===== src/rtl/right_shift_pipe_pkg.sv =====
// Shared definitions for the pipelined right shifter.
// Provides the width-to-stage-count helper and the default geometry.
package right_shift_pipe_pkg;

    localparam int DEFAULT_WIDTH = 8;

    function automatic int clog2(input int n);
        int r;
        r = 0;
        while ((1 << r) < n) r++;
        return r;
    endfunction

    localparam int DEFAULT_STAGES = clog2(DEFAULT_WIDTH);

endpackage


===== src/rtl/right_shift_stage.sv =====
// One registered log-stage of the right shifter.
// When selected, it shifts right by a fixed amount and fills the vacated MSBs.
module right_shift_stage
    import right_shift_pipe_pkg::*;
#(
    parameter int width = DEFAULT_WIDTH,
    parameter int amt   = 1,
    parameter int rem_w = DEFAULT_STAGES
) (
    input  logic             clk,
    input  logic             rst_n,
    input  logic             i_ready,
    input  logic             i_valid,
    input  logic [width-1:0] i_data,
    input  logic             i_fill,
    input  logic             i_sel,
    input  logic [rem_w-1:0] i_rem,
    output logic             o_valid,
    output logic [width-1:0] o_data,
    output logic             o_fill,
    output logic [rem_w-1:0] o_rem
);

    logic             r_valid;
    logic [width-1:0] r_data;
    logic             r_fill;
    logic [rem_w-1:0] r_rem;
    logic [width-1:0] w_shifted;

    assign w_shifted = i_sel ? {{amt{i_fill}}, i_data[width-1:amt]} : i_data;

    // NOTE: non-blocking assignments so every stage samples its upstream's pre-edge value.
    always_ff @(posedge clk) begin
        if (!rst_n) begin
            // NOTE: data is cleared as well as valid so oBits reads 0 after reset.
            r_valid <= 1'b0;
            r_data  <= '0;
            r_fill  <= 1'b0;
            r_rem   <= '0;
        end else if (i_ready) begin
            r_valid <= i_valid;
            r_data  <= w_shifted;
            r_fill  <= i_fill;
            r_rem   <= i_rem;
        end
    end

    assign o_valid = r_valid;
    assign o_data  = r_data;
    assign o_fill  = r_fill;
    assign o_rem   = r_rem;

endmodule


===== src/rtl/right_shift_pipe.sv =====
// Pipelined logical/arithmetic right shifter, one stage per shift bit,
// with valid/ready handshakes on the producer and consumer sides.
module right_shift_pipe
    import right_shift_pipe_pkg::*;
#(
    parameter int width = DEFAULT_WIDTH
) (
    input  logic                    clk,
    input  logic                    rst_n,
    input  logic [width-1:0]        iBits,
    input  logic [clog2(width)-1:0] shift,
    input  logic                    arith,
    input  logic                    iValid,
    output logic                    iReady,
    output logic [width-1:0]        oBits,
    output logic                    oValid,
    input  logic                    oReady
);

    localparam int STAGES = clog2(width);

    // Index 0 is the input side; index k+1 is the output of stage k.
    logic [width-1:0]  w_data [0:STAGES];
    logic [STAGES-1:0] w_rem  [0:STAGES];
    logic              w_fill [0:STAGES];
    logic [STAGES:0]   w_valid;
    logic [STAGES-1:0] w_ready;

    assign w_data[0]  = iBits;
    assign w_rem[0]   = shift;
    assign w_fill[0]  = arith & iBits[width-1];
    assign w_valid[0] = iValid;

    // Stage k may load when it is empty or everything downstream can move.
    always_comb begin : ready_chain
        logic w_down;
        w_down = oReady;
        for (int k = STAGES - 1; k >= 0; k--) begin
            w_down     = w_down | ~w_valid[k+1];
            w_ready[k] = w_down;
        end
    end

    for (genvar k = 0; k < STAGES; k++) begin : g_stage
        right_shift_stage #(
            .width (width),
            .amt   (1 << k),
            .rem_w (STAGES)
        ) u_stage (
            .clk     (clk),
            .rst_n   (rst_n),
            .i_ready (w_ready[k]),
            .i_valid (w_valid[k]),
            .i_data  (w_data[k]),
            .i_fill  (w_fill[k]),
            .i_sel   (w_rem[k][0]),
            .i_rem   (w_rem[k] >> 1),
            .o_valid (w_valid[k+1]),
            .o_data  (w_data[k+1]),
            .o_fill  (w_fill[k+1]),
            .o_rem   (w_rem[k+1])
        );
    end

    assign iReady = w_ready[0];
    assign oBits  = w_data[STAGES];
    assign oValid = w_valid[STAGES];

endmodule


===== config.mk =====
export PLATFORM = ihp-sg13g2
export DESIGN_NAME = right_shift_pipe
export DESIGN_NICKNAME = d
export VERILOG_FILES = /design/src/rtl/right_shift_pipe_pkg.sv /design/src/rtl/right_shift_stage.sv /design/src/rtl/right_shift_pipe.sv
export SDC_FILE = /design/constraint.sdc
export NUM_CORES = 1
export LEC_CHECK = 0
export BUFFER_PORTS_ARGS = -buffer_cell sg13g2_buf_2
export CORE_UTILIZATION = 51
export CTS_CLUSTER_DIAMETER = 100
export DETAILED_ROUTE_END_ITERATION = 10
export HOLD_SLACK_MARGIN = 0.05
export PLACE_DENSITY = 0.77
export SETUP_SLACK_MARGIN = 0.3
export SLEW_MARGIN = 20
export SYNTH_ARGS = -nofsm -noshare
export SYNTH_HDL_FRONTEND = slang
export SYNTH_SLANG_ARGS = --single-unit
export TNS_END_PERCENT = 1

===== constraint.sdc =====
create_clock -name clk -period 0.9 [get_ports clk]
set_clock_uncertainty 0.2 [all_clocks]
set_input_delay 0.045 -clock clk [delete_from_list [all_inputs] [get_ports clk]]
set_output_delay 0.045 -clock clk [all_outputs]
set_load 0.02 [all_outputs]

==> flow_summary.ini, run 1 <==
[outcome]
violations = negative hold slack, negative setup slack
status = complete, but fails checks

[yosys]
ys_seq_elements = 32
synth_ff_type = dfrbpq_1
synth.most_common_cell = dfrbpq_1
synthTopCellsByCount = dfrbpq_1 (32), nor2_1 (26), a21oi_1 (12), nor3_1 (12), mux2_1 (11)
synth_top_area_share_pct = 53.33
ys_seq_area_share_pct = 53.33
synth_warnings = 1
syn_inst = 166
synth.avg_cell_area_um2 = 17.71
ys_types = 24
synthesis.area_mm2 = 0.002939
yosysTopAreaCell = dfrbpq_1
synth.area.top_cells = dfrbpq_1 (53%), mux2_1 (6.8%), nor2_1 (6.4%)

[critical_path]
crit_chain = nand3b_1 > nor2_2 > inv_2 > buf_8 > buf_16
critPathLaunchType = flop
worstPathRequired_ps = 650
criticalPathCategory = reg -> out
end_kind = output pin
cpMaxStageDelayCell = dfrbpq_1
path_max_fanout = 2
timing.critical_path.from = g_stage[1].u_stage.o_valid
reg2reg_from = g_stage[1].u_stage.o_valid
cp_data_arrival_time_ps = 830
worst_path_largest_cell_delay_ps = 190

[cells_and_area]
area_growth_pct = 34.38
drive_above_1_share_pct = 30.08
nets = 267
final_cells = 256
diodes = 0
final_util_pct = 72.98

[floorplanning]
start_util_pct = 54.31
fp.dieW_um = 110.9
tap_cells = 0
die_h_um = 110.9
rows = 19
core-area_mm2 = 0.005412
io-pin-count = 26
dieArea_mm2 = 0.01230

[routing]
firstDrtPassIters = 4
drtAntennaViolNets = 0
initialDrtViolationCount = 95
drt-wirelength-per-cell_um = 18.74
drt-total-wl_um = 4798
viasPerCell = 5.016
vias = 1284
drc = 0

[hold_path]
min_from = shift[1]
hold_class = in -> reg

[timing]
max_freq_mhz = 932.0
hold_ws_ps = -201.9
setup_viol = 32
fin_ws_ps = -173.0
drv_fanout = 0
drv_slew = 0
fin_setup_tns_ps = -3838
slew_headroom_pct = 93.61
min_period_ps = 1073
worstMarginPinSlew_ps = 160.2
rsz0062_at_grt = yes
fin_crit_sh_pct = 119.2
finalHoldViolations = 18

[cts]
root_buffer = buf_4
cts.sinks = 32
numCtsBuffers = 9
htree_levels = 3
cts_buffer_depth = 2
insertion_delay_ps = 220
cts.reportedPaths.clkPinSlew_ps = 40
cts_tree = built

[placed_design]
io_buffers = 25
dp_hpwl_um = 3737
gp_congestion = 0.5045
dp_cells = 236
place_ws_ps = -156.3

[global_routing]
grt_max_degree = 9
antenna_found_initial = 0
globalRouteTotalUtil_pct = 5.937
overflow = 0
grt_pass1_vias = 1400
grt_pass1_wl_um = 8157

[pwr]
p_leak_nw = 121.3
vdd_drop_max_mv = 4.798
power_density_mw_per_mm2 = 784.0

[job]
cap_violations = 0
## logic make-up after synthesis
family	Yosys count	share of synthesized area (%)
DFF	32	53.33
buffers and inverters	17	5.123
AOI/OAI and AO/OA	26	9.506
and+or+nand+nor	79	25.00
other	1	0.2469
muxes	11	6.790
## layout by cell type, fill, tap and decap left out, types with 2 or more instances in the layout
cell type,netlist,layout
tiehi,1,32
nor2_1,26,25
dfrbpq_1,32,24
buf_1,7,23
buf_2,2,21
buf_4,0,13
nor3_1,12,12
buf_8,2,12
mux2_1,11,11
a21oi_1,12,11
nor2_2,8,9
nor2b_1,8,8
a221oi_1,8,8
dfrbpq_2,0,8
nor3_2,7,7
o21ai_1,6,6
nand2_1,6,5
inv_1,5,5
nand2_2,2,3
nand3_1,3,3
nand2b_1,2,2
or2_1,2,2
## area by class of cell
| class | instances | area [um^2] |
|---|---|---|
| multi-input combinational | 116 | 1227 |
| tie | 32 | 232.2 |
| timing repair buffer | 54 | 693.1 |
| sequential | 32 | 1582 |
| inverter | 6 | 34.47 |
| fill | 246 | 1462 |
| clock buffer | 16 | 181.4 |
## routing by layer
metal   track usage (%)  wire length (um)  vias to the layer above
Metal5                0                 0                        -
Metal4                0                50                        0
Metal3            8.832              1934                       14
Metal2            15.82              2813                      536
Metal1                -                 -                      734
## path summary, 6_finish.rpt
path	to	slack (ps)	cells past startpoint
worst max-delay path	iReady	-170	5
worst min register to register	g_stage[0].u_stage.o_rem[1]	110	2
worst min-delay path	g_stage[0].u_stage.o_rem[0]	-200	3
worst max register to register	g_stage[0].u_stage.o_fill	-170	6
## registers in the layout, indices dropped and copies added (netlist names)
name,cells
g_stage.u_stage.o_valid,3
g_stage.u_stage.o_fill,2
g_stage.u_stage.o_data,24
g_stage.u_stage.o_rem,3
## stage by stage
stage	total power, mW	instance area (um^2)	hold WS (ps)
after floorplan	2.190	3166	-70.41
after global placement	2.268	3547	20.17
after detailed placement	2.276	3547	21.11
after CTS	3.117	3939	-209.1
after global routing	3.222	3950	-219.3
final	3.097	3950	-201.9
## where the power goes
part,internal (mW),switching [mW]
logic,0.131,0.113
registers,2.01,0.0364
clock network,0.453,0.354
## worst max-delay path, delay by kind of cell, from the launching register on
kind                   cells  cell delay (ps)
AND/OR/NAND/NOR            2              220
flip-flops                 1              190
buffers and inverters      3              200
## what timing repair did
| item | CTS | global route |
|---|---|---|
| resized for setup | 21 | 3 |
| setup endpoints to repair | 42 | 42 |
| setup buffers | 4 | 0 |
| gates cloned | 0 | 0 |
| pin swaps | 8 | 0 |
| endpoints found under the hold margin | 19 | 19 |
No activity file was read; power rests on OpenSTA's default activity.
==> run 2: changes to the inputs <==
- ABC_AREA: default -> 1
==> run 2 against run 1 <==
- the flow still finishes with violations (negative hold slack, negative setup slack)
- register-to-register slack worse by 20 ps
- utilization is 1.2 points higher
- global-route usage is 0.23 points higher
- setup slack worse by 21 ps
- first-iteration DRC count is 49% higher
- synthesized area is 2.2% higher
- wire length is 4.2% higher
- sequential power hardly changed
- final cell count is 18% higher
- flip-flop and latch count stayed put
- synthesized cell count is 28% higher
- fmax is 1.9% lower
- highest routed layer unchanged
==> flow_summary.ini, run 2 <==
[job]
cap_violations = 0

[routing]
firstDrtPassIters = 4
drtAntennaViolNets = 0
viasPerCell = 4.960
wl_metal2_um = 2999
drc = 0
vias = 1493
initialDrtViolationCount = 142
dr_wl_metal3_um = 1959
dr.max_layer_used = Metal4
drt-wirelength-per-cell_um = 16.60
drt-total-wl_um = 4998
wl_metal4_um = 39

[timing]
fin_ws_ps = -194.2
drv_fanout = 0
fin_setup_tns_ps = -4434
rsz0062_at_grt = yes
drv_slew = 0
fin_crit_sh_pct = 121.6
slew_headroom_pct = 92.58
min_period_ps = 1094
hold_ws_ps = -189.3
worstMarginPinSlew_ps = 186.2
finalHoldViolations = 24
setup_viol = 32
max_freq_mhz = 913.9

[global_routing]
antenna_found_initial = 0
grt_pass1_wl_um = 8424
grt_max_degree = 9
overflow = 0
grt_pass1_vias = 1477
globalRouteTotalUtil_pct = 6.170

[outcome]
status = complete, but fails checks
violations = negative hold slack, negative setup slack

[critical_path]
reg2regPathDepth = 8
reg2reg_from = g_stage[2].u_stage.o_valid
criticalPathCategory = reg -> out
cp_data_arrival_time_ps = 850
end_kind = output pin
worstPathRequired_ps = 650
critPathLaunchType = flop
worst_r2r_endpoint = g_stage[0].u_stage.o_fill
ff2ff_setup_slack_ps = -190
path_max_fanout = 2

[cells_and_area]
final_cell_mix = nand2_1 (47), tiehi (32), a21oi_1 (26)
diodes = 0
multi_input_area_mm2 = 0.001190
area_growth_pct = 35.35
final_common_cell = nand2_1
fill_cells = 272
final_util_pct = 74.15
nets = 312
drive_above_1_share_pct = 21.93
largest_register_ff_count = 24
regArea_mm2 = 0.001582
final_cells = 301

[placed_design]
place_ws_ps = -122.6
io_buffers = 25
dp_cells = 282
dp_hpwl_um = 3743
gp_congestion = 0.4838

[cts]
root_buffer = buf_4
insertion_delay_ps = 220
numCtsBuffers = 9
cts.sinks = 32
cts_buffer_depth = 2
cts_tree = built
htree_levels = 3
cts.reportedPaths.clkPinSlew_ps = 40

[pwr]
p_sw_mw = 0.5187
p_leak_nw = 112.5
intPower_mw = 2.599
pwr-share-clk_pct = 26.0
swShare_pct = 16.64
power_density_mw_per_mm2 = 767.1
combPwrFrac_pct = 8.6
pwr-share-seq_pct = 65.4
vdd_drop_max_mv = 5.143

[yosys]
synthesis.area_mm2 = 0.003003
synth_top_area_share_pct = 52.21
ys_seq_area_share_pct = 52.21
yosysTopAreaCell = dfrbpq_1
muxShareOfSynthArea_pct = 0
synth_comb_area_leader = simple AND/OR/NAND/NOR gates
synth_warnings = 1
synth.area.top_cells = dfrbpq_1 (52%), nand2_1 (12%), a21oi_1 (8.2%)
synthSimpleGateAreaFrac_pct = 24.23
syn_inst = 212
ys_seq_elements = 32
ys_types = 16
synth_xor_area_share_pct = 0
synth.most_common_cell = nand2_1
synth_compound_area_share_pct = 15.11
synthTopCellsByCount = nand2_1 (48), dfrbpq_1 (32), a21oi_1 (27)
synth.avg_cell_area_um2 = 14.16
synth_ff_type = dfrbpq_1

[floorplanning]
dieArea_mm2 = 0.01248
io-pin-count = 26
die_h_um = 111.7
core-area_mm2 = 0.005481
start_util_pct = 54.78
tap_cells = 0
rows = 19
fp.dieW_um = 111.7

[hold_path]
worstHoldEndpoint = g_stage[0].u_stage.o_valid
min_from = iValid
hold_depth = 3
hold_class = in -> reg
==> run 2: worst max path at each step <==
stage	startpoint	endpoint	slack, ps	cells after the start
final	g_stage[2].u_stage.o_valid	iReady	-190	5
after global routing	g_stage[2].u_stage.o_valid	g_stage[0].u_stage.o_data[3]	-260	7
after CTS	g_stage[2].u_stage.o_valid	iReady	-160	5
after detailed placement	g_stage[2].u_stage.o_valid	g_stage[0].u_stage.o_fill	-120	7
after global placement	g_stage[2].u_stage.o_valid	g_stage[0].u_stage.o_fill	-90	7
after floorplan	g_stage[2].u_stage.o_valid	g_stage[0].u_stage.o_data[0]	-90	6
==> run 2: final cells by class <==
cell class              count  area share [%]
flip-flops and latches     32           38.93
multi-input cells         141           29.29
repair buffers             54           18.08
tie cells                  32           5.714
clock buffers              16           4.464
inverters                  26           3.527
==> run 2: repair_timing <==
action                                 in CTS  in global routing
resized for setup                          13                 14
setup endpoints to repair                  42                 42
pin swaps                                   0                  3
endpoints found under the hold margin      32                 25
setup buffers                               3                  0
==> run 2: per-layer routing <==
metal / vias to the layer above / GRT usage, %
Metal5: - / 0
Metal4: 0 / 0
Metal3: 10 / 8.469
Metal2: 642 / 17.34
Metal1: 841 / -
==> run 2: metrics by stage <==
stage,power [mW],area (um^2)
6_report,3.118,4064
3_5_place_dp,2.288,3652
3_3_place_gp,2.281,3652
2_1_floorplan,2.191,3231
5_1_grt,3.239,4064
4_1_cts,3.118,3979
==> run 2: power by group through the flow <==
stage          clock [mW]  combinational (mW)  sequential (mW)
4_1_cts             0.827               0.257             2.03
5_1_grt             0.897               0.302             2.04
3_3_place_gp            0               0.233             2.05
2_1_floorplan           0               0.135             2.06
6_report            0.810               0.269             2.04
3_5_place_dp            0               0.237             2.05
==> run 2: kinds of logic (layout without fill, tap and decap cells) <==
| kind of cell | Yosys count | count (layout) |
|---|---|---|
| buf+inv | 38 | 96 |
| other cells | 1 | 32 |
| compound gates | 50 | 50 |
| simple gates | 91 | 91 |
| flops | 32 | 32 |
==> run 2: worst max-delay path: stages, from the launching register on <==
cell and delay [ps]:
dfrbpq_2 200, inv_2 30, nor2_2 60, nand3_1 140
buf_4 130, buf_8 80
==> run 3: changes to the inputs <==
- PLACE_DENSITY: 0.77 -> default
- PLACE_DENSITY_LB_ADDON: default -> 0.1
==> run 3 against run 2 <==
- the flow still finishes with violations (negative hold slack, negative setup slack)
- register-to-register slack better by 40 ps
- sequential power hardly changed
- combinational power is 6% lower
- clock-buffer cell count stayed put
- sequential share of layout area is 0.45 points higher
- global-route usage is 0.19 points lower
- critical endpoint unchanged
==> flow_summary.ini, run 3 (synthesis results as in run 2) <==
[pwr]
vdd_drop_max_mv = 4.691
power_density_mw_per_mm2 = 768.9
pwr-share-seq_pct = 66.2
pwr-share-clk_pct = 25.6
swShare_pct = 15.93
intPower_mw = 2.585
p_leak_nw = 117.1
combPwrFrac_pct = 8.2
p_sw_mw = 0.4898
p_total_mw = 3.075

[hold_path]
worstHoldEndpoint = g_stage[0].u_stage.o_valid
hold_class = in -> reg
hold_depth = 3
min_from = iValid

[cts]
cts_tree = built
root_buffer = buf_4
cts.sinks = 32
numCtsBuffers = 9
insertion_delay_ps = 210
cts.reportedPaths.clkPinSlew_ps = 40
cts_buffer_depth = 2
htree_levels = 3

[placed_design]
postPlaceCellArea_mm2 = 0.003651
dp_hpwl_um = 3706
place_ws_ps = -91.32
gp_congestion = 0.4901
io_buffers = 25

[floorplanning]
tap_cells = 0
core-area_mm2 = 0.005481
fp.dieW_um = 111.7
die_h_um = 111.7
rows = 19
start_util_pct = 54.78
io-pin-count = 26
dieArea_mm2 = 0.01248

[critical_path]
worstPathRequired_ps = 650
worst_path_largest_cell_delay_ps = 190
path_max_fanout = 2
critPathLaunchType = flop
cp_data_arrival_time_ps = 810
reg2regPathDepth = 6
cpMaxStageDelayCell = dfrbpq_2
reg2reg_from = g_stage[2].u_stage.o_valid
criticalPathCategory = reg -> out
crit_chain = inv_2 > nor2_2 > nand3_1 > buf_4 > buf_8 > buf_16
end_kind = output pin
worst_r2r_endpoint = g_stage[0].u_stage.o_fill
ff2ff_setup_slack_ps = -150

[timing]
worstMarginPinSlew_ps = 156.9
rsz0062_at_grt = yes
setup_viol = 32
drv_fanout = 0
drv_slew = 0
fin_crit_sh_pct = 117.6
hold_ws_ps = -200.5
min_period_ps = 1058
slew_headroom_pct = 93.74
fin_ws_ps = -158.4
finalHoldViolations = 24
max_freq_mhz = 944.8

[cells_and_area]
fill_cells = 263
final_common_cell = nand2_1
final_cell_mix = nand2_1 (48), tiehi (32), buf_2 (29)
regArea_mm2 = 0.001575
drive_above_1_share_pct = 21.26
final_util_pct = 72.96
multi_input_area_mm2 = 0.001187
area_growth_pct = 33.17
finish.instance_area_mm2 = 0.003999
nets = 312
diodes = 0
largest_register_ff_count = 24

[global_routing]
grt_max_degree = 9
grt_pass1_vias = 1495
antenna_found_initial = 0
grt_pass1_wl_um = 8251
overflow = 0
globalRouteTotalUtil_pct = 5.979

[outcome]
status = complete, but fails checks
violations = negative hold slack, negative setup slack

[routing]
drt-total-wl_um = 4667
initialDrtViolationCount = 96
viasPerCell = 4.771
drc = 0
drt-wirelength-per-cell_um = 15.50
drtAntennaViolNets = 0
vias = 1436
firstDrtPassIters = 4

[job]
cap_violations = 0
-- run 3: cell count changes in the layout (fill, tap and decap cells not counted) --
| cell | delta |
|---|---|
| buf_1 | -3 |
| buf_16 | +1 |
| buf_2 | +8 |
| buf_4 | +1 |
| buf_8 | -7 |
| dfrbpq_1 | +4 |
| dfrbpq_2 | -4 |
| nand2_1 | +1 |
| nand2_2 | -1 |
-- run 3: timing repair --
action,4_1_cts,5_1_grt
gates resized for setup,13,7
cloned,0,0
setup buffers,3,0
setup endpoints to repair,42,42
pin swaps,1,2
hold endpoints to repair,32,27
-- run 3: final cells by class --
class / count / area share, %
tie: 32 / 5.808
sequential: 32 / 39.38
multi-input combinational: 141 / 29.67
clock buffer: 16 / 4.537
timing repair buffer: 54 / 17.01
inverter: 26 / 3.584
-- run 3: worst max path at each step --
stage / startpoint / endpoint / slack [ps] / depth (start not counted)
after floorplan: g_stage[2].u_stage.o_valid / g_stage[0].u_stage.o_data[0] / -90 / 6
after detailed placement: g_stage[2].u_stage.o_valid / g_stage[0].u_stage.o_rem[1] / -90 / 7
after global routing: g_stage[2].u_stage.o_valid / iReady / -230 / 6
after global placement: g_stage[2].u_stage.o_valid / g_stage[0].u_stage.o_rem[1] / -100 / 7
after CTS: g_stage[2].u_stage.o_valid / iReady / -190 / 6
final: g_stage[2].u_stage.o_valid / iReady / -160 / 6
-- run 3: metal layers --
layer   up-vias  wire (um)  GRT usage, %
Metal5        -          0             0
Metal4        0         54             0
Metal3       12       1945         8.818
Metal2      584       2667         15.99
Metal1      840          -             -
-- run 3: power by group through the flow --
stage / Sequential (mW) / Clock, mW / Combinational (mW)
after global placement: 2.05 / 0 / 0.229
after floorplan: 2.06 / 0 / 0.135
final: 2.03 / 0.787 / 0.254
after CTS: 2.03 / 0.821 / 0.247
after global routing: 2.04 / 0.897 / 0.285
after detailed placement: 2.05 / 0 / 0.233
-- run 3: worst max-delay path, delay by kind of cell (launching register included) --
family / cells / cell delay [ps]
DFF: 1 / 190
and+or+nand+nor: 2 / 140
buffers and inverters: 4 / 280
-- run 3: metrics by stage --
step           cells  setup TNS [ps]
6_report         301           -3698
5_1_grt          301           -5731
4_1_cts          301           -3772
3_5_place_dp     282           -1583
3_3_place_gp     282           -1422
2_1_floorplan    243           -1502
